--- src/rtl/reg_write_arbiter_if.sv ---
// Requester/bank bundle for the working-register write-port arbiter.
// Requesters drive req_*; the arbiter returns the grant and the bank write strobe/data.
interface reg_write_arbiter_if #(
   parameter int unsigned NUM_REQ = 3,
   parameter int unsigned NUM_REG = 8,
   parameter int unsigned ADDR_W  = 3,
   parameter int unsigned DATA_W  = 20
);
   logic [NUM_REQ-1:0]        req_valid;
   logic [NUM_REQ-1:0]        req_lock;
   logic [NUM_REQ*ADDR_W-1:0] req_addr;
   logic [NUM_REQ*DATA_W-1:0] req_data;
   logic [NUM_REQ-1:0]        gnt;
   logic [NUM_REG-1:0]        wr_en;
   logic [DATA_W-1:0]         wr_data;
   logic                      owner_vld;
   logic                      addr_err;

   modport master (
      output req_valid, req_lock, req_addr, req_data,
      input  gnt, wr_en, wr_data, owner_vld, addr_err
   );

   modport slave (
      input  req_valid, req_lock, req_addr, req_data,
      output gnt, wr_en, wr_data, owner_vld, addr_err
   );
endinterface

--- src/rtl/reg_write_arbiter.sv ---
// Round-robin arbiter for the write port of the negedge-capture register bank, with an
// optional bounded lock so one requester can issue short back-to-back write bursts.
module reg_write_arbiter #(
   parameter int unsigned NUM_REQ   = 3,
   parameter int unsigned NUM_REG   = 8,
   parameter int unsigned ADDR_W    = 3,
   parameter int unsigned DATA_W    = 20,
   parameter int unsigned MAX_BURST = 4
) (
   input logic                clk,
   input logic                rst_n,
   reg_write_arbiter_if.slave bus
);

   localparam int unsigned PTR_W = (NUM_REQ > 1) ? $clog2(NUM_REQ) : 1;
   localparam int unsigned CNT_W = $clog2(MAX_BURST + 1);

   typedef enum logic [0:0] {StIdle, StOwn} state_e;

   state_e             state_q, state_d;
   logic [PTR_W-1:0]   rr_ptr_q, rr_ptr_d;
   logic [PTR_W-1:0]   owner_q, owner_d;
   logic [CNT_W-1:0]   burst_cnt_q, burst_cnt_d;
   logic [NUM_REQ-1:0] gnt_q, gnt_d;
   logic [NUM_REG-1:0] wr_en_q, wr_en_d;
   logic [DATA_W-1:0]  wr_data_q, wr_data_d;
   logic               addr_err_q, addr_err_d;

   logic               grant;
   logic               arb;
   logic [PTR_W-1:0]   win;
   logic [ADDR_W-1:0]  win_addr;
   logic               addr_ok;

   // Arbitration and FSM next state
   always_comb begin
      state_d     = state_q;
      rr_ptr_d    = rr_ptr_q;
      owner_d     = owner_q;
      burst_cnt_d = burst_cnt_q;
      grant       = 1'b0;
      arb         = 1'b0;
      win         = '0;

      unique case (state_q)
         StIdle: arb = 1'b1;
         StOwn: begin
            if (bus.req_valid[owner_q]) begin
               grant       = 1'b1;
               win         = owner_q;
               burst_cnt_d = burst_cnt_q + 1'b1;
               if (!bus.req_lock[owner_q] || (32'(burst_cnt_q) + 1 == MAX_BURST)) begin
                  state_d     = StIdle;
                  burst_cnt_d = '0;
               end
            end else begin
               // Owner went quiet: release and arbitrate in the same cycle.
               state_d     = StIdle;
               burst_cnt_d = '0;
               arb         = 1'b1;
            end
         end
         default: state_d = StIdle;
      endcase

      if (arb) begin
         for (int k = 0; k < int'(NUM_REQ); k++) begin
            int idx;
            idx = (int'(rr_ptr_q) + k) % int'(NUM_REQ);
            if (!grant && bus.req_valid[idx]) begin
               grant = 1'b1;
               win   = PTR_W'(idx);
            end
         end
         if (grant) begin
            rr_ptr_d = (32'(win) == NUM_REQ - 1) ? '0 : win + 1'b1;
            if (bus.req_lock[win] && (MAX_BURST > 1)) begin
               state_d     = StOwn;
               owner_d     = win;
               burst_cnt_d = CNT_W'(1);
            end
         end
      end
   end

   assign win_addr = bus.req_addr[32'(win)*ADDR_W +: ADDR_W];
   assign addr_ok  = 32'(win_addr) < NUM_REG;

   // Registered output next state; wr_data holds when nothing is granted
   always_comb begin
      gnt_d      = '0;
      wr_en_d    = '0;
      wr_data_d  = wr_data_q;
      addr_err_d = 1'b0;
      if (grant) begin
         for (int i = 0; i < int'(NUM_REQ); i++) begin
            gnt_d[i] = (32'(win) == i);
         end
         for (int r = 0; r < int'(NUM_REG); r++) begin
            wr_en_d[r] = addr_ok && (32'(win_addr) == r);
         end
         wr_data_d  = bus.req_data[32'(win)*DATA_W +: DATA_W];
         addr_err_d = !addr_ok;
      end
   end

   always_ff @(posedge clk or negedge rst_n) begin
      if (!rst_n) begin
         state_q     <= StIdle;
         rr_ptr_q    <= '0;
         owner_q     <= '0;
         burst_cnt_q <= '0;
         gnt_q       <= '0;
         wr_en_q     <= '0;
         wr_data_q   <= '0;
         addr_err_q  <= 1'b0;
      end else begin
         state_q     <= state_d;
         rr_ptr_q    <= rr_ptr_d;
         owner_q     <= owner_d;
         burst_cnt_q <= burst_cnt_d;
         gnt_q       <= gnt_d;
         wr_en_q     <= wr_en_d;
         wr_data_q   <= wr_data_d;
         addr_err_q  <= addr_err_d;
      end
   end

   assign bus.gnt       = gnt_q;
   assign bus.wr_en     = wr_en_q;
   assign bus.wr_data   = wr_data_q;
   assign bus.owner_vld = (state_q == StOwn);
   assign bus.addr_err  = addr_err_q;

endmodule

--- src/flat_wrapper.sv ---
// flat-port wrapper written by rule: the top's interface ports become plain ports
module reg_write_arbiter_flat 
#(
   parameter int unsigned NUM_REQ   = 3,
   parameter int unsigned NUM_REG   = 8,
   parameter int unsigned ADDR_W    = 3,
   parameter int unsigned DATA_W    = 20,
   parameter int unsigned MAX_BURST = 4
)
  (clk, rst_n, bus_req_valid, bus_req_lock, bus_req_addr, bus_req_data, bus_gnt, bus_wr_en, bus_wr_data, bus_owner_vld, bus_addr_err);
  reg_write_arbiter_if #(.NUM_REQ(NUM_REQ), .NUM_REG(NUM_REG), .ADDR_W(ADDR_W), .DATA_W(DATA_W)) bus_i ();
  input logic clk;
  input logic rst_n;
  input wire logic [$bits(bus_i.req_valid)-1:0] bus_req_valid;
  input wire logic [$bits(bus_i.req_lock)-1:0] bus_req_lock;
  input wire logic [$bits(bus_i.req_addr)-1:0] bus_req_addr;
  input wire logic [$bits(bus_i.req_data)-1:0] bus_req_data;
  output wire logic [$bits(bus_i.gnt)-1:0] bus_gnt;
  output wire logic [$bits(bus_i.wr_en)-1:0] bus_wr_en;
  output wire logic [$bits(bus_i.wr_data)-1:0] bus_wr_data;
  output wire logic [$bits(bus_i.owner_vld)-1:0] bus_owner_vld;
  output wire logic [$bits(bus_i.addr_err)-1:0] bus_addr_err;
  assign bus_i.req_valid = bus_req_valid;
  assign bus_i.req_lock = bus_req_lock;
  assign bus_i.req_addr = bus_req_addr;
  assign bus_i.req_data = bus_req_data;
  assign bus_gnt = bus_i.gnt;
  assign bus_wr_en = bus_i.wr_en;
  assign bus_wr_data = bus_i.wr_data;
  assign bus_owner_vld = bus_i.owner_vld;
  assign bus_addr_err = bus_i.addr_err;
  reg_write_arbiter #(.NUM_REQ(NUM_REQ), .NUM_REG(NUM_REG), .ADDR_W(ADDR_W), .DATA_W(DATA_W), .MAX_BURST(MAX_BURST)) u_core (.clk(clk), .rst_n(rst_n), .bus(bus_i));
endmodule
--- config.mk ---
export PLATFORM = ihp-sg13g2
export DESIGN_NAME = reg_write_arbiter_flat
export DESIGN_NICKNAME = d
export VERILOG_FILES = /design/src/rtl/reg_write_arbiter_if.sv /design/src/rtl/reg_write_arbiter.sv /design/src/flat_wrapper.sv
export SDC_FILE = /design/constraint.sdc
export NUM_CORES = 1
export LEC_CHECK = 0
export BUFFER_PORTS_ARGS = -buffer_cell sg13g2_buf_4
export CORE_MARGIN = 20
export CORE_UTILIZATION = 40
export DETAILED_ROUTE_END_ITERATION = 16
export PLACE_DENSITY = 0.67
export SLEW_MARGIN = 20
export SYNTH_ARGS = -nofsm -noshare
export SYNTH_HDL_FRONTEND = slang
export SYNTH_SLANG_ARGS = --single-unit
export TNS_END_PERCENT = 1
--- constraint.sdc ---
create_clock -name clk -period 2.16 [get_ports clk]
set_clock_uncertainty 0.1 [all_clocks]
set_input_delay 0.648 -clock clk [delete_from_list [all_inputs] [get_ports clk]]
set_output_delay 0.648 -clock clk [all_outputs]
set_load 0.02 [all_outputs]
==> results.ini, run 1 <==
[run_status]
status = completed

[clocking]
postCtsSetupRepairBufs = 0
cts-buffers-inserted = 9
holdBufCountCts = 0
cts.sinks = 39
post_cts_resize_count = 0
tritoncts = done
htree_levels = 3
clk_pin_slew_ns = 0.04
cts_max_path_buffers = 2
cts.root.buffer_cell = buf_4
clk_latency_ns = 0.22

[critical_path]
cp-endpoint = u_core.bus.wr_data[16]
cp_num_buf_inv = 2
worstSetupPathType = input port to flop
regToRegStartpoint = u_core.owner_q[1]
cp.depth = 9
r2r_cells = 7
end_kind = flop
crit_start = bus_req_valid[1]
path_delay_family = simple AND/OR/NAND/NOR gates
worstSetupStartpointType = input port
worstPathMaxFanout = 6
reg2reg_to = u_core.bus.wr_en[0]
crit_chain = buf_4 -> nor2b_1 -> mux2_1 -> a221oi_1 -> nor2_2 -> buf_1 -> mux2_1 -> nor2_1 -> o21ai_1
setup.reg_to_reg.worst_slack_ns = 0.52
cp_slowest_cell = buf_1
slowest_delay_ns = 0.22
worstPathArrival_ns = 1.85
cp.required_ns = 2.16
crit_top_cell = mux2_1

[timing]
relSlewSlack_pct = 81.94
worst_slew_pin_slew_ns = 0.4528
tns_ns = 0
fmax_mhz = 541.7
min_period_ns = 1.846
drv_fanout = 0
setup_viol = 0
rsz0062_at_grt = false
finalCritPeriodShare_pct = 85.46
hold_viol = 0
drv_slew = 0

[die]
coreArea_mm2 = 0.009344
rows = 25
dieHeight_um = 139.3
die_x_um = 139.3
tapCellCount = 0
start_util_pct = 42.21
dieArea_mm2 = 0.01941
ios = 110

[yosys]
synth_cell_types = 23
synth_ff_type = dfrbpq_1
synth_comb_area_leader = simple AND/OR/NAND/NOR gates
synth-compound-area-share_pct = 16.51
yosys_warnings = 1
syn-num-nets = 325
syn_area_per_cell_um2 = 15.91
synth-simple-area-share_pct = 18.12
synth.area.mux_share_pct = 12.42
synthCells = 248
ys_top_cells_by_area = dfrbpq_1, mux2_1, o21ai_1
seq_area_frac_synth_pct = 48.44
synth_seq_cells = 39
netlist_top_cells_count = o21ai_1, dfrbpq_1, nand2_1, nor2_1, mux2_1
post-synth-top-count-cell = o21ai_1
synth_xor_xnor_area_share_pct = 0
yosys.area.top_type = dfrbpq_1
syn_area_mm2 = 0.003945
yosys.area.top_type_share_pct = 48.44

[placed_design]
place.gp.congestion = 0.5771
io_buffers = 108
dp_cells = 364
dp_hpwl_um = 8415

[global_route]
grt_remaining_overflow = 0
track_usage_pct = 6.937
antenna_found_initial = 0
grt_pass1_wl_um = 14930
grt_pass1_vias = 2199
grt_max_degree = 9

[route]
dr.pass1.iters = 4
wirelength_metal2_um = 5099
wl_um = 9948
vias_per_cell = 5.430
antenna_left = 0
vias = 2031
wl_metal3_um = 4727
drt_iter0_markers = 93
wl_per_cell_um = 26.60
wl_metal4_um = 121
drc_errors = 0

[final_layout]
fin_util_pct = 61.03
syn2layout_area_growth_pct = 44.57
layout-drive-gt1-share_pct = 32.35
fill_cells = 511
n_antenna_cell = 0
fin_cells = 374
fin_nets = 452

[pwr]
p_per_area_mw_per_mm2 = 521.2
peakVddDrop_mv = 4.830
p_leak_nw = 268.9

[min_path]
worstHoldStart = u_core.burst_cnt_q[2]
min_path_type = flop to flop

[run]
drv_cap = 0

==> sequential cells by signal, indices dropped and copies added, names as in the netlist <==
name and count:
u_core.burst_cnt_q 3, u_core.owner_q 2, u_core.bus.wr_en 8, u_core.bus.wr_data 20, u_core.bus.owner_vld 1, u_core.rr_ptr_q 2
u_core.bus.gnt 3
==> placed cells by master, fill, tap and decap left out <==
| master | instances |
|---|---|
| nor3_1 | 1 |
| a221oi_1 | 4 |
| a21oi_1 | 7 |
| a21o_1 | 5 |
| mux2_1 | 27 |
| nor2_1 | 29 |
| and3_1 | 3 |
| tielo | 1 |
| nand3_1 | 1 |
| nor2b_1 | 8 |
| and2_1 | 4 |
| buf_2 | 3 |
| dfrbpq_1 | 39 |
| buf_1 | 19 |
| a22oi_1 | 2 |
| nand3b_1 | 2 |
| nor2_2 | 1 |
| o21ai_1 | 49 |
| or3_1 | 1 |
| nand2_1 | 35 |
| buf_4 | 117 |
| nand2b_1 | 4 |
| inv_1 | 12 |
==> metal layers <==
metal   part of all wire (%)  vias to the layer above  global-route usage (%)
Metal5                     0                        -                       0
Metal4                   1.2                        0                 0.04795
Metal3                    48                       28                   11.49
Metal1                     -                     1126                       -
Metal2                    51                      877                   16.85
==> worst register-to-register path: cells and delay by family, from the launching register on <==
kind / cells / stage delay, ns
flip-flops: 1 / 0.25
multiplexers: 3 / 0.49
AO/OA/AOI/OAI: 2 / 0.38
AND/OR/NAND/NOR: 2 / 0.28
==> cell families (layout without fill, tap and decap cells) <==
logic type / Yosys count / count (layout)
AO/OA/AOI/OAI: 67 / 67
buffers and inverters: 25 / 151
flip-flops: 39 / 39
multiplexers: 27 / 27
other: 1 / 1
AND/OR/NAND/NOR: 89 / 89
==> how the worst min path moves through the flow <==
| stage | depth (start not counted) | endpoint | slack (ns) |
|---|---|---|---|
| after floorplan | 2 | u_core.burst_cnt_q[2] | 0.15 |
| after global placement | 2 | u_core.burst_cnt_q[2] | 0.16 |
| after detailed placement | 2 | u_core.burst_cnt_q[2] | 0.17 |
| after CTS | 2 | u_core.burst_cnt_q[2] | 0.18 |
| after global routing | 2 | u_core.burst_cnt_q[2] | 0.20 |
| final | 2 | u_core.burst_cnt_q[2] | 0.19 |
==> stage by stage <==
| step | setup slack (ns) | area (um^2) | hold WS, ns | total power, mW |
|---|---|---|---|---|
| global placement | 0.1181 | 5567 | 0.1565 | 2.680 |
| detailed placement | 0.07566 | 5567 | 0.1726 | 2.691 |
| finish | 0.3140 | 5703 | 0.1853 | 2.972 |
| global route | 0.1942 | 5703 | 0.1957 | 3.131 |
| CTS | 0.3206 | 5703 | 0.1837 | 3.004 |
| floorplan | 0.2621 | 3945 | 0.1472 | 2.149 |
==> power by group <==
part,switching (mW),internal [mW]
clock network,0.151,0.154
logic,0.580,0.612
registers,0.107,1.37
total,0.837,2.13
==> final cells by class <==
type / instances / area (um^2) / area share [%]
sequential: 39 / 1911 / 33.50
multi-input combinational: 183 / 1856 / 32.55
timing repair buffer: 130 / 1733 / 30.38
clock buffer: 9 / 130.6 / 2.291
inverter: 11 / 59.88 / 1.050
tie: 1 / 7.258 / 0.1273
clock inverter: 1 / 5.443 / 0.09545
Note: power is estimated with default switching activity, not from simulation.
==> run 2, diff against run 1 <==
Settings changed: CORE_ASPECT_RATIO from default to 1.1.
==> run 2 against run 1 <==
  * Cell area grew 0.35%
  * Largest cell class unchanged
  * Critical endpoint is now u_core.bus.wr_data[15]
  * First-iteration DRC count grew 14%
  * Sequential power barely moved
  * Highest routed layer unchanged
  * Utilization rose by 0.86 points
==> results.ini, run 2 (same netlist as run 1, synthesis figures left out) <==
[run_status]
status = completed  ; unchanged

[run]
drv_cap = 0  ; unchanged

[global_route]
grt_max_degree = 9  ; unchanged
grt_pass1_wl_um = 14780  ; was 14930 um
grt_pass1_vias = 2153  ; was 2199
antenna_found_initial = 0  ; unchanged
track_usage_pct = 6.967  ; was 6.937%
grt_remaining_overflow = 0  ; unchanged

[die]
dieArea_mm2 = 0.01941  ; about the same
die_x_um = 134.7  ; was 139.3 um
dieHeight_um = 144.2  ; was 139.3 um
ios = 110  ; unchanged
coreArea_mm2 = 0.009246  ; was 0.009344 mm^2
tapCellCount = 0  ; unchanged
rows = 26  ; was 25
start_util_pct = 42.66  ; was 42.21%

[timing]
hold_viol = 0  ; unchanged
finalCritPeriodShare_pct = 86.40  ; was 85.46%
drv_fanout = 0  ; unchanged
setup_viol = 0  ; unchanged
drv_slew = 0  ; unchanged
hold_ws_ns = 0.1722  ; was 0.1853 ns
rsz0062_at_grt = false  ; unchanged
relSlewSlack_pct = 87.63  ; was 81.94%
tns_ns = 0  ; unchanged
min_period_ns = 1.866  ; was 1.846 ns
fmax_mhz = 535.8  ; was 541.7 MHz
worst_slew_pin_slew_ns = 0.3101  ; was 0.4528 ns

[critical_path]
worstSetupPathType = input port to flop  ; unchanged
r2r_cells = 8  ; was 7
cp_slowest_cell = a221oi_1  ; was buf_1
cp.required_ns = 2.16  ; about the same
worstPathMaxFanout = 8  ; was 6
crit_chain = buf_4 -> mux2_1 -> mux2_1 -> a221oi_1 -> nor2_2 -> buf_1 -> mux2_1 -> nor2_1 -> o21ai_1  ; was buf_4 -> nor2b_1 -> mux2_1 -> a221oi_1 -> nor2_2 -> buf_1 -> mux2_1 -> nor2_1 -> o21ai_1
crit_start = bus_req_valid[2]  ; was bus_req_valid[1]
reg2reg_to = u_core.bus.wr_data[15]  ; was u_core.bus.wr_en[0]
crit_top_cell = mux2_1  ; unchanged
setup.reg_to_reg.worst_slack_ns = 0.45  ; was 0.52 ns
regToRegStartpoint = u_core.owner_q[1]  ; unchanged
cp-endpoint = u_core.bus.wr_data[15]  ; was u_core.bus.wr_data[16]
slowest_delay_ns = 0.23  ; was 0.22 ns
worstSetupStartpointType = input port  ; unchanged
path_delay_family = multiplexers  ; was simple AND/OR/NAND/NOR gates
worstPathArrival_ns = 1.86  ; was 1.85 ns
end_kind = flop  ; unchanged
cp.depth = 9  ; unchanged
cp_num_buf_inv = 2  ; unchanged

[route]
antenna_left = 0  ; unchanged
wl_per_cell_um = 26.13  ; was 26.60 um
vias = 2045  ; was 2031
dr.pass1.iters = 4  ; unchanged
drc_errors = 0  ; unchanged
wl_um = 9850  ; was 9948 um
drt_iter0_markers = 106  ; was 93
vias_per_cell = 5.424  ; was 5.430

[final_layout]
mostFrequentLayoutCells = buf_4, o21ai_1, dfrbpq_1, nand2_1, nor2_1  ; unchanged
layout-drive-gt1-share_pct = 31.83  ; was 32.35%
largest_register_ffs = 20  ; unchanged
layout_commonest_cell = buf_4  ; unchanged
fin_util_pct = 61.89  ; was 61.03%
syn2layout_area_growth_pct = 45.08  ; was 44.57%
n_antenna_cell = 0  ; unchanged
fin_nets = 455  ; was 452

[clocking]
tritoncts = done  ; unchanged
cts-buffers-inserted = 9  ; unchanged
postCtsSetupRepairBufs = 0  ; unchanged
cts.sinks = 39  ; unchanged
post_cts_resize_count = 0  ; unchanged
cts.root.buffer_cell = buf_4  ; unchanged
clk_latency_ns = 0.23  ; was 0.22 ns
cts_max_path_buffers = 2  ; unchanged
holdBufCountCts = 0  ; unchanged
clk_pin_slew_ns = 0.04  ; about the same
htree_levels = 3  ; unchanged

[pwr]
peakVddDrop_mv = 5.178  ; was 4.830 mV
p_leak_nw = 264.8  ; was 268.9 nW
p_per_area_mw_per_mm2 = 519.9  ; was 521.2 mW/mm^2

[placed_design]
place.gp.congestion = 0.5480  ; was 0.5771
dp_hpwl_um = 8265  ; was 8415 um
io_buffers = 108  ; unchanged

[min_path]
min_path_type = flop to flop  ; unchanged

==> run 2: cell types whose count changed in the layout (fill, tap and decap cells not counted), sizes merged <==
| cell | previous run | this run |
|---|---|---|
| buf | 139 | 142 |
==> run 2: final cells by class <==
cell class | instances | area, um^2
clock buffer | 9 | 130.6
clock inverter | 1 | 5.443
fill | 498 | 3524
inverter | 11 | 59.88
multi-input combinational | 183 | 1856
sequential | 39 | 1911
tie | 1 | 7.258
timing repair buffer | 133 | 1753
==> run 2: worst register-to-register path, delay by kind of cell (launching register included) <==
family	cells	stage delay [ns]
flops	1	0.26
mux	3	0.52
buf+inv	1	0.21
simple gates	2	0.16
compound gates	2	0.33
==> run 2: per-layer routing <==
layer / up-vias / track usage [%] / routed length [um]
Metal1: 1130 / - / -
Metal2: 899 / 16.88 / 5111
Metal3: 16 / 11.50 / 4632
Metal4: 0 / 0 / 105
Metal5: - / 0 / 0
==> run 2: stage by stage <==
stage               power, mW  setup slack [ns]  instances  instance area [um^2]
global placement        2.670            0.1179        367                  5587
global route            3.137            0.1707        377                  5723
detailed placement      2.684           0.04033        367                  5587
finish                  2.975            0.2937        377                  5723
CTS                     3.008            0.2851        377                  5723
floorplan               2.149            0.2621        248                  3945
==> run 2: how the worst min path moves through the flow <==
stage	from	to	slack (ns)	cells past startpoint
after detailed placement	u_core.burst_cnt_q[2]	u_core.burst_cnt_q[2]	0.16	2
after floorplan	u_core.burst_cnt_q[2]	u_core.burst_cnt_q[2]	0.15	2
after CTS	u_core.burst_cnt_q[2]	u_core.burst_cnt_q[2]	0.17	2
after global routing	u_core.burst_cnt_q[2]	u_core.burst_cnt_q[2]	0.19	2
after global placement	u_core.burst_cnt_q[2]	u_core.burst_cnt_q[2]	0.16	2
final	u_core.burst_cnt_q[2]	u_core.burst_cnt_q[2]	0.17	2
==> run 2: where the power goes <==
group,switching [mW],total (mW),internal (mW)
logic,0.574,1.19,0.611
clock network,0.163,0.317,0.154
registers,0.104,1.47,1.37
total,0.841,2.98,2.13
